$ cat src/rtl/mem_port_arbiter.sv
// Two-requester (core, program loader) arbiter for one synchronous memory port.
// One access in flight: IDLE arbitrates, ACCESS drives the memory, RESP returns the result.
module mem_port_arbiter (
  input  logic        clk,
  input  logic        reset,
  input  logic        c_req,
  input  logic        c_we,
  input  logic [31:0] c_addr,
  input  logic [31:0] c_wdata,
  output logic [31:0] c_rdata,
  output logic        c_ready,
  output logic        c_err,
  output logic        c_gnt,
  input  logic        l_req,
  input  logic        l_we,
  input  logic [31:0] l_addr,
  input  logic [31:0] l_wdata,
  output logic [31:0] l_rdata,
  output logic        l_ready,
  output logic        l_err,
  output logic        l_gnt,
  output logic        core_stall,
  output logic        m_en,
  output logic        m_we,
  output logic [29:0] m_addr,
  output logic [31:0] m_wdata,
  input  logic [31:0] m_rdata
);

  // Handshake: a requester raises req with we/addr/wdata and holds them until its
  // ready pulses for one cycle; fields are latched when req is sampled in IDLE.
  typedef enum logic [1:0] {
    IDLE   = 2'd0,
    ACCESS = 2'd1,
    RESP   = 2'd2
  } state_t;

  state_t      r_state;
  state_t      w_next;
  logic        r_win;   // 0 = core, 1 = loader
  logic        r_last;  // last granted requester, same encoding
  logic        r_we;
  logic [31:0] r_addr;
  logic [31:0] r_wdata;

  logic        w_any;
  logic        w_pick_l;
  logic        w_mis;
  logic        w_access;
  logic        w_resp;
  logic [31:0] w_rd;

  assign w_any    = c_req | l_req;
  // On a tie the requester that was not granted last wins.
  assign w_pick_l = l_req & (~c_req | ~r_last);
  assign w_mis    = |r_addr[1:0];

  always_comb begin
    w_next = r_state;
    case (r_state)
      IDLE:    if (w_any) w_next = ACCESS;
      ACCESS:  w_next = RESP;
      RESP:    w_next = IDLE;
      default: w_next = IDLE;
    endcase
  end

  always_ff @(posedge clk) begin
    if (reset) begin
      r_state <= IDLE;
      r_win   <= 1'b0;
      r_last  <= 1'b1;
      r_we    <= 1'b0;
      r_addr  <= 32'd0;
      r_wdata <= 32'd0;
    end else begin
      r_state <= w_next;
      if (r_state == IDLE && w_any) begin
        r_win   <= w_pick_l;
        r_we    <= w_pick_l ? l_we    : c_we;
        r_addr  <= w_pick_l ? l_addr  : c_addr;
        r_wdata <= w_pick_l ? l_wdata : c_wdata;
      end
      if (r_state == RESP) r_last <= r_win;
    end
  end

  // Outputs are decoded from registered state; reset blanks them while it is held.
  always_comb begin
    w_access   = (r_state == ACCESS) & ~reset;
    w_resp     = (r_state == RESP) & ~reset;
    w_rd       = (w_resp & ~r_we & ~w_mis) ? m_rdata : 32'd0;
    m_en       = w_access & ~w_mis;
    m_we       = w_access & ~w_mis & r_we;
    m_addr     = w_access ? r_addr[31:2] : 30'd0;
    m_wdata    = w_access ? r_wdata : 32'd0;
    c_gnt      = (w_access | w_resp) & ~r_win;
    l_gnt      = (w_access | w_resp) & r_win;
    c_ready    = w_resp & ~r_win;
    l_ready    = w_resp & r_win;
    c_err      = w_resp & ~r_win & w_mis;
    l_err      = w_resp & r_win & w_mis;
    c_rdata    = r_win ? 32'd0 : w_rd;
    l_rdata    = r_win ? w_rd : 32'd0;
    core_stall = c_req & ~c_ready;
  end

endmodule

$ cat config.mk
export PLATFORM = ihp-sg13g2
export DESIGN_NAME = mem_port_arbiter
export DESIGN_NICKNAME = d
export VERILOG_FILES = /design/src/rtl/mem_port_arbiter.sv
export SDC_FILE = /design/constraint.sdc
export NUM_CORES = 1
export LEC_CHECK = 0
export BUFFER_PORTS_ARGS = -buffer_cell sg13g2_buf_2
export CAP_MARGIN = 20
export CORE_MARGIN = 25
export CORE_UTILIZATION = 30
export CTS_CLUSTER_SIZE = 7
export DETAILED_ROUTE_END_ITERATION = 10
export PLACE_DENSITY = 0.62
export SYNTH_ARGS = -nofsm -noshare
export SYNTH_HDL_FRONTEND = slang
export SYNTH_SLANG_ARGS = --single-unit
$ cat constraint.sdc
create_clock -name clk -period 1.59 [get_ports clk]
set_clock_uncertainty 0.05 [all_clocks]
set_input_delay 0.0795 -clock clk [delete_from_list [all_inputs] [get_ports clk]]
set_output_delay 0.0795 -clock clk [all_outputs]
set_load 0.005 [all_outputs]
==> impl_metrics.yaml, run 1 <==
sta:
  worstMarginPinSlew_ns: 0.2458
  rsz0062_at_grt: "false"
  post-route-period-util_pct: 93.30
  maxSlewHeadroom_pct: 90.20
  drv_fanout: 1
  period_needed_ns: 1.483
  finalSetupViolCount: 0
  tns_ns: 0
  hold_viol: 0
  slew_viol_final: 0
  fmax_mhz: 674.1
  holdWs_ns: 0.05933
synth:
  synthCells: 642
  synth_comb_area_leader: "compound AO/OA/AOI/OAI gates"
  synth_cell_types: 23
  muxShareOfSynthArea_pct: 0.1995
  synthSimpleGateAreaFrac_pct: 21.76
  synth_compound_area_share_pct: 27.53
  yosysSeqAreaShare_pct: 37.16
  synth_area_mm2: 0.009096
  yosysWarnings: 1
  ys_seq_elements: 69
  avgSynthCellArea_um2: 14.17
  yosys.area_share.xor_xnor_pct: 0
global_routing:
  grt_pass1_vias: 6786
  grt_use_total_pct: 8.838
  grt_pass1_wl_um: 50080
  grt_max_degree: 17
  antenna_found_initial: 0
  gr-total-overflow: 0
power:
  power_leakage_nw: 1036
  power_w: 0.005796
  peakVddDrop_mv: 8.640
  p_per_area_mw_per_mm2: 399.8
detailed_routing:
  wl_um: 34220
  wire_per_inst_um: 29.48
  wl_metal2_um: 16100
  post-route-drc-count: 0
  vias_per_cell: 5.550
  ant_nets: 0
  first_pass_iters: 6
  metal4_length_um: 1009
  drt-initial-drc-count: 390
  metal3_wirelength_um: 17110
  vias: 6443
worst_setup_path:
  crit_arrival_ns: 1.35
  slowest_stage: "dfrbpq_1"
  reg2regPathDepth: 6
  r2r_slack_ns: 0.29
  cp-start-kind: "register"
  cp.required_ns: 1.46
  cp_slowest_stage_delay_ns: 0.19
  r2r-start: "r_state[1]$_SDFFE_PP0P_"
  critPathCaptureType: "output pin"
  path_class: "reg -> out"
  r2r_end: "r_addr[13]$_SDFFE_PP0P_"
  worst-path-max-fanout: 8
  cp_cell_sequence: "or3_1, nor4_2, buf_4, buf_2, and2_1, buf_2"
  path_common_cell: "buf_2"
run_status:
  violations: "max-fanout violations"
  status: "complete, but fails checks"
floorplan:
  dieArea_mm2: 0.05023
  die_y_um: 224.1
  rows: 45
  initial_utilization_pct: 30.86
  fp.dieW_um: 224.1
  coreArea_mm2: 0.02947
  tapCellCount: 0
  io_pins: 301
cells_and_area:
  nNetsFinal: 1318
  layout-drive-gt1-share_pct: 29.03
  regArea_mm2: 0.003380
  mostFrequentLayoutCells: "buf_2, and2_1, a221oi_1, buf_1, inv_1"
  multi_input_area_mm2: 0.004502
  post-route-cell-area_mm2: 0.01450
  n_antenna_cell: 0
  final_common_cell: "buf_2"
  area_growth_pct: 59.37
  fillerInstances: 1778
worst_hold_path:
  holdPathStages: 3
  hold_start: "reset"
  hold_class: "in -> reg"
  holdPathEnd: "r_win$_SDFFE_PP0P_"
clock_tree:
  htreeDepth: 4
  path_clk_slew_ns: 0.03
  numCtsBuffers: 17
  cts_sinks: 69
  cts_max_path_buffers: 2
  cts_tree: "done"
  clkLatencyLatePin_ns: 0.30
  cts_root_buffer: "buf_8"
placed_design:
  dp_hpwl_um: 28290
  globalplace.congestion: 0.6304
  placedInstanceArea_mm2: 0.01254
  port_buffers: 300
run:
  drv_cap: 0
[worst max-delay path, delay by kind of cell (launching register included)]
kind | cells | cell delay [ns]
buf+inv | 3 | 0.37
simple gates | 3 | 0.49
flops | 1 | 0.19
[how the worst max path moves through the flow]
stage / start / to / slack, ns / depth (start not counted)
after floorplan: r_state[0]$_SDFFE_PP0P_ / c_rdata[10] / 0.59 / 5
after global placement: r_last$_SDFFE_PP1P_ / r_addr[26]$_SDFFE_PP0P_ / 0.31 / 5
after detailed placement: r_state[0]$_SDFFE_PP0P_ / c_rdata[27] / 0.28 / 6
after CTS: r_we$_SDFFE_PP0P_ / c_rdata[27] / 0.04 / 6
after global routing: r_we$_SDFFE_PP0P_ / c_rdata[27] / 0.0008 / 6
final: r_we$_SDFFE_PP0P_ / c_rdata[27] / 0.11 / 6
[where the power goes]
part | switching, W | internal, W
clock | 0.000644 | 0.00152
sequential | 0.0000328 | 0.00258
combinational | 0.000544 | 0.000471
total | 0.00122 | 0.00457
[kinds of logic after synthesis]
logic type             after synthesis
buffers and inverters              157
and+or+nand+nor                    216
AOI/OAI and AO/OA                  198
other                                1
muxes                                1
DFF                                 69
[synth_stat cells]
library cell / instances / area, µm²
and2_1: 133 / 1207
a221oi_1: 130 / 1887
dfrbpq_1: 69 / 3380
inv_1: 67 / 364.7
o21ai_1: 66 / 598.8
nor3_1: 64 / 580.6
buf_1: 50 / 362.9
buf_2: 29 / 263.1
buf_8: 7 / 165.1
nor2_1: 6 / 43.55
buf_4: 3 / 43.55
nand2b_1: 3 / 27.22
a21oi_1: 2 / 18.14
nor2b_1: 2 / 18.14
nor4_2: 2 / 43.55
or2_1: 2 / 18.14
and3_1: 1 / 12.70
inv_2: 1 / 7.258
mux2_1: 1 / 18.14
nand2_1: 1 / 7.258
nand3_1: 1 / 9.072
or3_1: 1 / 12.70
tiehi: 1 / 7.258
[routing by layer]
| layer | vias to the layer above | share of wire (%) | GRT usage (%) |
|---|---|---|---|
| Metal5 | - | 0.012 | 0 |
| Metal4 | 2 | 2.9 | 0.05152 |
| Metal2 | 2916 | 47 | 20.00 |
| Metal3 | 177 | 50 | 15.69 |
| Metal1 | 3348 | - | - |
[cell type report]
cell class | count | share of cell area [%]
clock buffers | 17 | 5.170
clock inverters | 11 | 0.4131
inverters | 68 | 2.566
multi-input cells | 415 | 31.06
flip-flops and latches | 69 | 23.32
tie cells | 69 | 3.455
repair buffers | 512 | 34.02
[sequential cells by signal, summed over array words and instances, names as in the netlist]
signal and cells:
r_addr 32, r_wdata 32, r_state 2, r_last 1, r_we 1, r_win 1
[metrics by stage]
| stage | setup WS (ns) | cells | util, % |
|---|---|---|---|
| 5_1_grt | 0.0007552 | 1161 | 49.18 |
| 3_3_place_gp | 0.3083 | 1059 | 42.52 |
| 6_report | 0.1066 | 1161 | 49.18 |
| 2_1_floorplan | 0.5885 | 710 | - |
| 3_5_place_dp | 0.2795 | 1060 | 42.54 |
| 4_1_cts | 0.04143 | 1158 | 49.07 |
[what timing repair did]
action	in CTS	in global routing
hold buffers	65	0
endpoints found under the setup margin	15	31
pin swaps	0	2
setup buffers	5	3
hold endpoints to repair	65	0
resized for setup	1	3
(Power assumes the default switching activity.)
==> inputs of run 2 (changes only) <==
--- a/config.mk
+++ b/config.mk
@@ -7,11 +7,14 @@
 export LEC_CHECK = 0
 export BUFFER_PORTS_ARGS = -buffer_cell sg13g2_buf_2
 export CAP_MARGIN = 20
+export CELL_PAD_IN_SITES_DETAIL_PLACEMENT = 0
+export CELL_PAD_IN_SITES_GLOBAL_PLACEMENT = 2
 export CORE_MARGIN = 25
-export CORE_UTILIZATION = 30
+export CORE_UTILIZATION = 29
 export CTS_CLUSTER_SIZE = 7
 export DETAILED_ROUTE_END_ITERATION = 10
-export PLACE_DENSITY = 0.62
+export PLACE_DENSITY = 0.93
+export RECOVER_POWER = 25
 export SYNTH_ARGS = -nofsm -noshare
 export SYNTH_HDL_FRONTEND = slang
 export SYNTH_SLANG_ARGS = --single-unit
==> impl_metrics.yaml, run 2 (synthesis results as in run 1) <==
run_status:
  status: "complete, but fails checks"
  violations: "max-fanout violations"
run:
  drv_cap: 0
detailed_routing:
  first_pass_iters: 4
  vias: 6470
  vias_per_cell: 5.587
  ant_nets: 0
  post-route-drc-count: 0
  drt-initial-drc-count: 424
  wl_um: 34600
  wire_per_inst_um: 29.87
floorplan:
  rows: 46
  tapCellCount: 0
  dieArea_mm2: 0.05157
  die_y_um: 227.1
  coreArea_mm2: 0.03071
  io_pins: 301
  fp.dieW_um: 227.1
  initial_utilization_pct: 29.61
sta:
  finalSetupViolCount: 0
  fin_ws_ns: 0.1680
  tns_ns: 0
  slew_viol_final: 0
  worstMarginPinSlew_ns: 0.2497
  period_needed_ns: 1.422
  fmax_mhz: 703.3
  holdWs_ns: 0.05984
  rsz0062_at_grt: "false"
  drv_fanout: 1
  post-route-period-util_pct: 89.43
  hold_viol: 0
  maxSlewHeadroom_pct: 90.04
worst_setup_path:
  worst-path-max-fanout: 8
  cp_cell_sequence: "inv_1, nor4_2, buf_1, buf_2, and2_1, buf_2"
  crit_arrival_ns: 1.29
  path_class: "reg -> out"
  cp_slowest_stage_delay_ns: 0.25
  cp-start-kind: "register"
  path_common_cell: "buf_2"
  cp.required_ns: 1.46
  critPathCaptureType: "output pin"
  path_buf_inv: 4
  critPathTopFamily: "buffers and inverters"
  slowest_stage: "dfrbpq_1"
cells_and_area:
  fillerInstances: 1915
  nNetsFinal: 1315
  mostFrequentLayoutCells: "buf_2, and2_1, buf_1"
  layout-drive-gt1-share_pct: 28.76
  finalNonFillerCells: 1158
  area_growth_pct: 58.97
  n_antenna_cell: 0
  final_common_cell: "buf_2"
  largestRegisters: "r_addr x32, r_wdata x32, r_state x2"
  fin_util_pct: 47.08
placed_design:
  dp_hpwl_um: 28890
  dp_slack_ns: 0.3494
  dpl.cell_count: 1064
  globalplace.congestion: 0.6351
  port_buffers: 300
worst_hold_path:
  hold_class: "in -> reg"
clock_tree:
  cts_max_path_buffers: 2
  cts_root_buffer: "buf_8"
  clkLatencyLatePin_ns: 0.30
  cts_sinks: 69
  htreeDepth: 4
  path_clk_slew_ns: 0.03
  cts_tree: "done"
  numCtsBuffers: 17
power:
  p_seq_share_pct: 45.0
  p_clk_share_pct: 37.6
  power.switching_w: 0.001245
  p_int_w: 0.004565
  peakVddDrop_mv: 4.985
  swShare_pct: 21.42
  p_per_area_mw_per_mm2: 401.9
  power_leakage_nw: 1110
  power_frac_comb_pct: 17.4
global_routing:
  grt_use_total_pct: 8.799
  gr-total-overflow: 0
  grt_pass1_wl_um: 50410
  antenna_found_initial: 0
  grt_max_degree: 17
  grt_pass1_vias: 6839
-- run 2: final timing paths --
kind                                  from                  endpoint  slack [ns]  cells after the start
setup / recovery        r_win$_SDFFE_PP0P_               l_rdata[20]        0.17                      6
hold / removal                       c_req        r_win$_SDFFE_PP0P_        0.06                      4
setup reg to reg   r_state[1]$_SDFFE_PP0P_   r_addr[29]$_SDFFE_PP0P_        0.29                      5
hold reg to reg   r_wdata[10]$_SDFFE_PP0P_  r_wdata[10]$_SDFFE_PP0P_        0.26                      2
-- run 2: worst register-to-register path, stage by stage (launching register included) --
cell and delay, ns:
dfrbpq_1 0.20, or2_1 0.20, buf_1 0.23, buf_1 0.21, a221oi_1 0.08, a221oi_1 0.18
-- run 2: layout make-up --
type / instances / area, µm² / area share, %
Timing Repair Buffer: 509 / 4895 / 33.86
Multi-Input combinational cell: 415 / 4502 / 31.13
Sequential cell: 69 / 3380 / 23.38
Clock buffer: 17 / 749.3 / 5.183
Tie cell: 69 / 500.8 / 3.463
Inverter: 68 / 372.0 / 2.572
Clock inverter: 11 / 59.88 / 0.4141
-- run 2: metrics by stage --
step	power (W)	instance area, µm²
after global placement	0.003535	12600
after global routing	0.006051	14460
final	0.005811	14460
after CTS	0.005861	14480
after detailed placement	0.003545	12600
after floorplan	0.003139	9589
-- run 2: per-layer routing --
metal	global-route usage, %	share of wire (%)	routed length [µm]	up-vias
Metal1	-	-	-	3340
Metal2	20.50	48	16750	2988
Metal3	15.17	49	16980	142
Metal4	0.04259	2.5	867	0
Metal5	0	0	0	-
-- run 2: power groups by stage --
stage / combinational, W / sequential [W] / clock [W]
floorplan: 0.000519 / 0.00262 / 0
global placement: 0.000909 / 0.00263 / 0
global route: 0.00112 / 0.00262 / 0.00230
detailed placement: 0.000912 / 0.00263 / 0
finish: 0.00101 / 0.00261 / 0.00219
CTS: 0.00101 / 0.00261 / 0.00223
-- run 2: what timing repair did --
action / 4_1_cts / 5_1_grt
hold buffers: 65 / 0
setup buffers: 0 / 1
setup endpoints to repair: 0 / 45
hold endpoints to repair: 65 / 0
gates resized for setup: 0 / 3
==> inputs of run 3 (changes only) <==
==> constraint.sdc (replaced) <==
create_clock -name clk -period 1.59 [get_ports clk]
set_clock_uncertainty 0.05 [all_clocks]
set_input_delay 0.0795 -clock clk [delete_from_list [all_inputs] [get_ports clk]]
set_output_delay 0.0795 -clock clk [all_outputs]
set_load 0.1 [all_outputs]
==> impl_metrics.yaml, run 3 (synthesis results as in run 1) <==
cells_and_area:
  layout-drive-gt1-share_pct: 32.22
  n_antenna_cell: 0
  regArea_mm2: 0.003380
  final_common_cell: "buf_2"
  fillerInstances: 1739
  mostFrequentLayoutCells: "buf_2, a221oi_1, buf_1"
  post-route-cell-area_mm2: 0.01706
  largestRegisters: "r_addr x32, r_wdata x32, r_state x2"
  fin_util_pct: 55.55
  area_growth_pct: 87.57
  multi_input_area_mm2: 0.004583
  nNetsFinal: 1324
detailed_routing:
  vias_per_cell: 5.576
  wl_um: 36460
  first_pass_iters: 5
  ant_nets: 0
  post-route-drc-count: 0
  wire_per_inst_um: 31.24
  drt-initial-drc-count: 465
  vias: 6507
global_routing:
  gr-total-overflow: 0
  antenna_found_initial: 0
  grt_max_degree: 17
  grt_pass1_wl_um: 52130
  grt_use_total_pct: 9.119
  grt_pass1_vias: 6771
floorplan:
  dieArea_mm2: 0.05157
  rows: 46
  tapCellCount: 0
  fp.dieW_um: 227.1
  initial_utilization_pct: 29.61
  die_y_um: 227.1
  coreArea_mm2: 0.03071
  io_pins: 301
sta:
  worstMarginPinSlew_ns: 0.2373
  drv_fanout: 1
  maxSlewHeadroom_pct: 90.54
  period_needed_ns: 1.501
  slew_viol_final: 0
  finalSetupViolCount: 0
  rsz0062_at_grt: "true"
  post-route-period-util_pct: 94.42
  fmax_mhz: 666.1
  hold_viol: 0
worst_setup_path:
  critPathCaptureType: "output pin"
  path_common_cell: "buf_2"
  cp_cell_sequence: "or3_1, nor4_2, buf_2, buf_2, and2_1, buf_16"
  cp.required_ns: 1.46
  r2r-start: "r_state[0]$_SDFFE_PP0P_"
  worst-path-max-fanout: 8
  slowest_stage: "dfrbpq_1"
  reg2regPathDepth: 5
  r2r_slack_ns: 0.22
  cp-start-kind: "register"
  r2r_end: "r_wdata[16]$_SDFFE_PP0P_"
  path_class: "reg -> out"
  crit_arrival_ns: 1.37
  cp_slowest_stage_delay_ns: 0.19
placed_design:
  globalplace.congestion: 0.6372
  placedInstanceArea_mm2: 0.01504
  port_buffers: 300
  dp_hpwl_um: 30410
clock_tree:
  cts_tree: "done"
  numCtsBuffers: 17
  path_clk_slew_ns: 0.03
  clkLatencyLatePin_ns: 0.29
  htreeDepth: 4
  cts_max_path_buffers: 2
  cts_root_buffer: "buf_8"
  cts_sinks: 69
power:
  power_leakage_nw: 1034
  peakVddDrop_mv: 4.313
  p_per_area_mw_per_mm2: 354.0
run:
  drv_cap: 0
worst_hold_path:
  holdPathStages: 4
  hold_class: "in -> reg"
  holdPathEnd: "r_win$_SDFFE_PP0P_"
  hold_start: "c_req"
run_status:
  status: "complete, but fails checks"
  violations: "max-fanout violations"
## run 3: cell count changes in the layout (fill, tap and decap cells not counted), sizes merged
| cell | delta |
|---|---|
| buf | +9 |
## run 3: through the flow
| stage | hold WS, ns | TNS (ns) | setup WS (ns) | total power (W) | cells |
|---|---|---|---|---|---|
| floorplan | 0.1480 | -0.4386 | -0.007311 | 0.003333 | 710 |
| global placement | 0.2190 | 0 | 0.2951 | 0.003775 | 1069 |
| detailed placement | 0.2197 | 0 | 0.2535 | 0.003793 | 1069 |
| CTS | 0.03147 | 0 | 0.001677 | 0.006091 | 1165 |
| global route | 0.04030 | -0.03466 | -0.01422 | 0.006281 | 1167 |
| finish | 0.04348 | 0 | 0.08876 | 0.006040 | 1167 |
## run 3: worst max-delay path, delay by kind of cell, from the launching register on
family | cells | cell delay (ns)
buffers and inverters | 3 | 0.39
AND/OR/NAND/NOR | 3 | 0.50
flip-flops | 1 | 0.19
## run 3: worst max-delay path by stage
stage                                       start           to  slack, ns  depth (start not counted)
after global routing      r_state[1]$_SDFFE_PP0P_  m_wdata[29]      -0.01                          5
final                      r_addr[0]$_SDFFE_PP0P_  c_rdata[16]       0.09                          6
after CTS                 r_state[1]$_SDFFE_PP0P_   m_addr[20]      0.002                          5
after detailed placement  r_state[0]$_SDFFE_PP0P_   c_rdata[9]       0.25                          6
after floorplan           r_state[1]$_SDFFE_PP0P_    m_addr[0]     -0.007                          4
after global placement    r_state[1]$_SDFFE_PP0P_   m_addr[20]       0.30                          5
## run 3: final cells by class
type / count / share of cell area [%]
repair buffers: 518 / 43.46
tie cells: 69 / 2.935
flip-flops and latches: 69 / 19.81
clock inverters: 11 / 0.3510
clock buffers: 17 / 4.392
inverters: 68 / 2.180
multi-input cells: 415 / 26.86
## run 3: routing by layer
layer	share of wire, %	up-vias	wire length, µm	global-route usage [%]
Metal5	0.049	-	18	0
Metal4	2.4	4	884	0.2129
Metal3	50	168	18350	16.23
Metal2	47	2978	17200	20.43
Metal1	-	3357	-	-
## run 3: what timing repair did
action | in CTS | in global routing
setup endpoints to repair | 20 | 95
setup buffers | 3 | 2
gates resized for setup | 3 | 44
pin swaps | 0 | 2
hold buffers | 65 | 0
endpoints found under the hold margin | 65 | 0
## run 3: power by group
group	switching (W)	internal (W)	total, W
sequential	0.0000340	0.00258	0.00261
combinational	0.000749	0.000514	0.00126
clock	0.000641	0.00152	0.00216
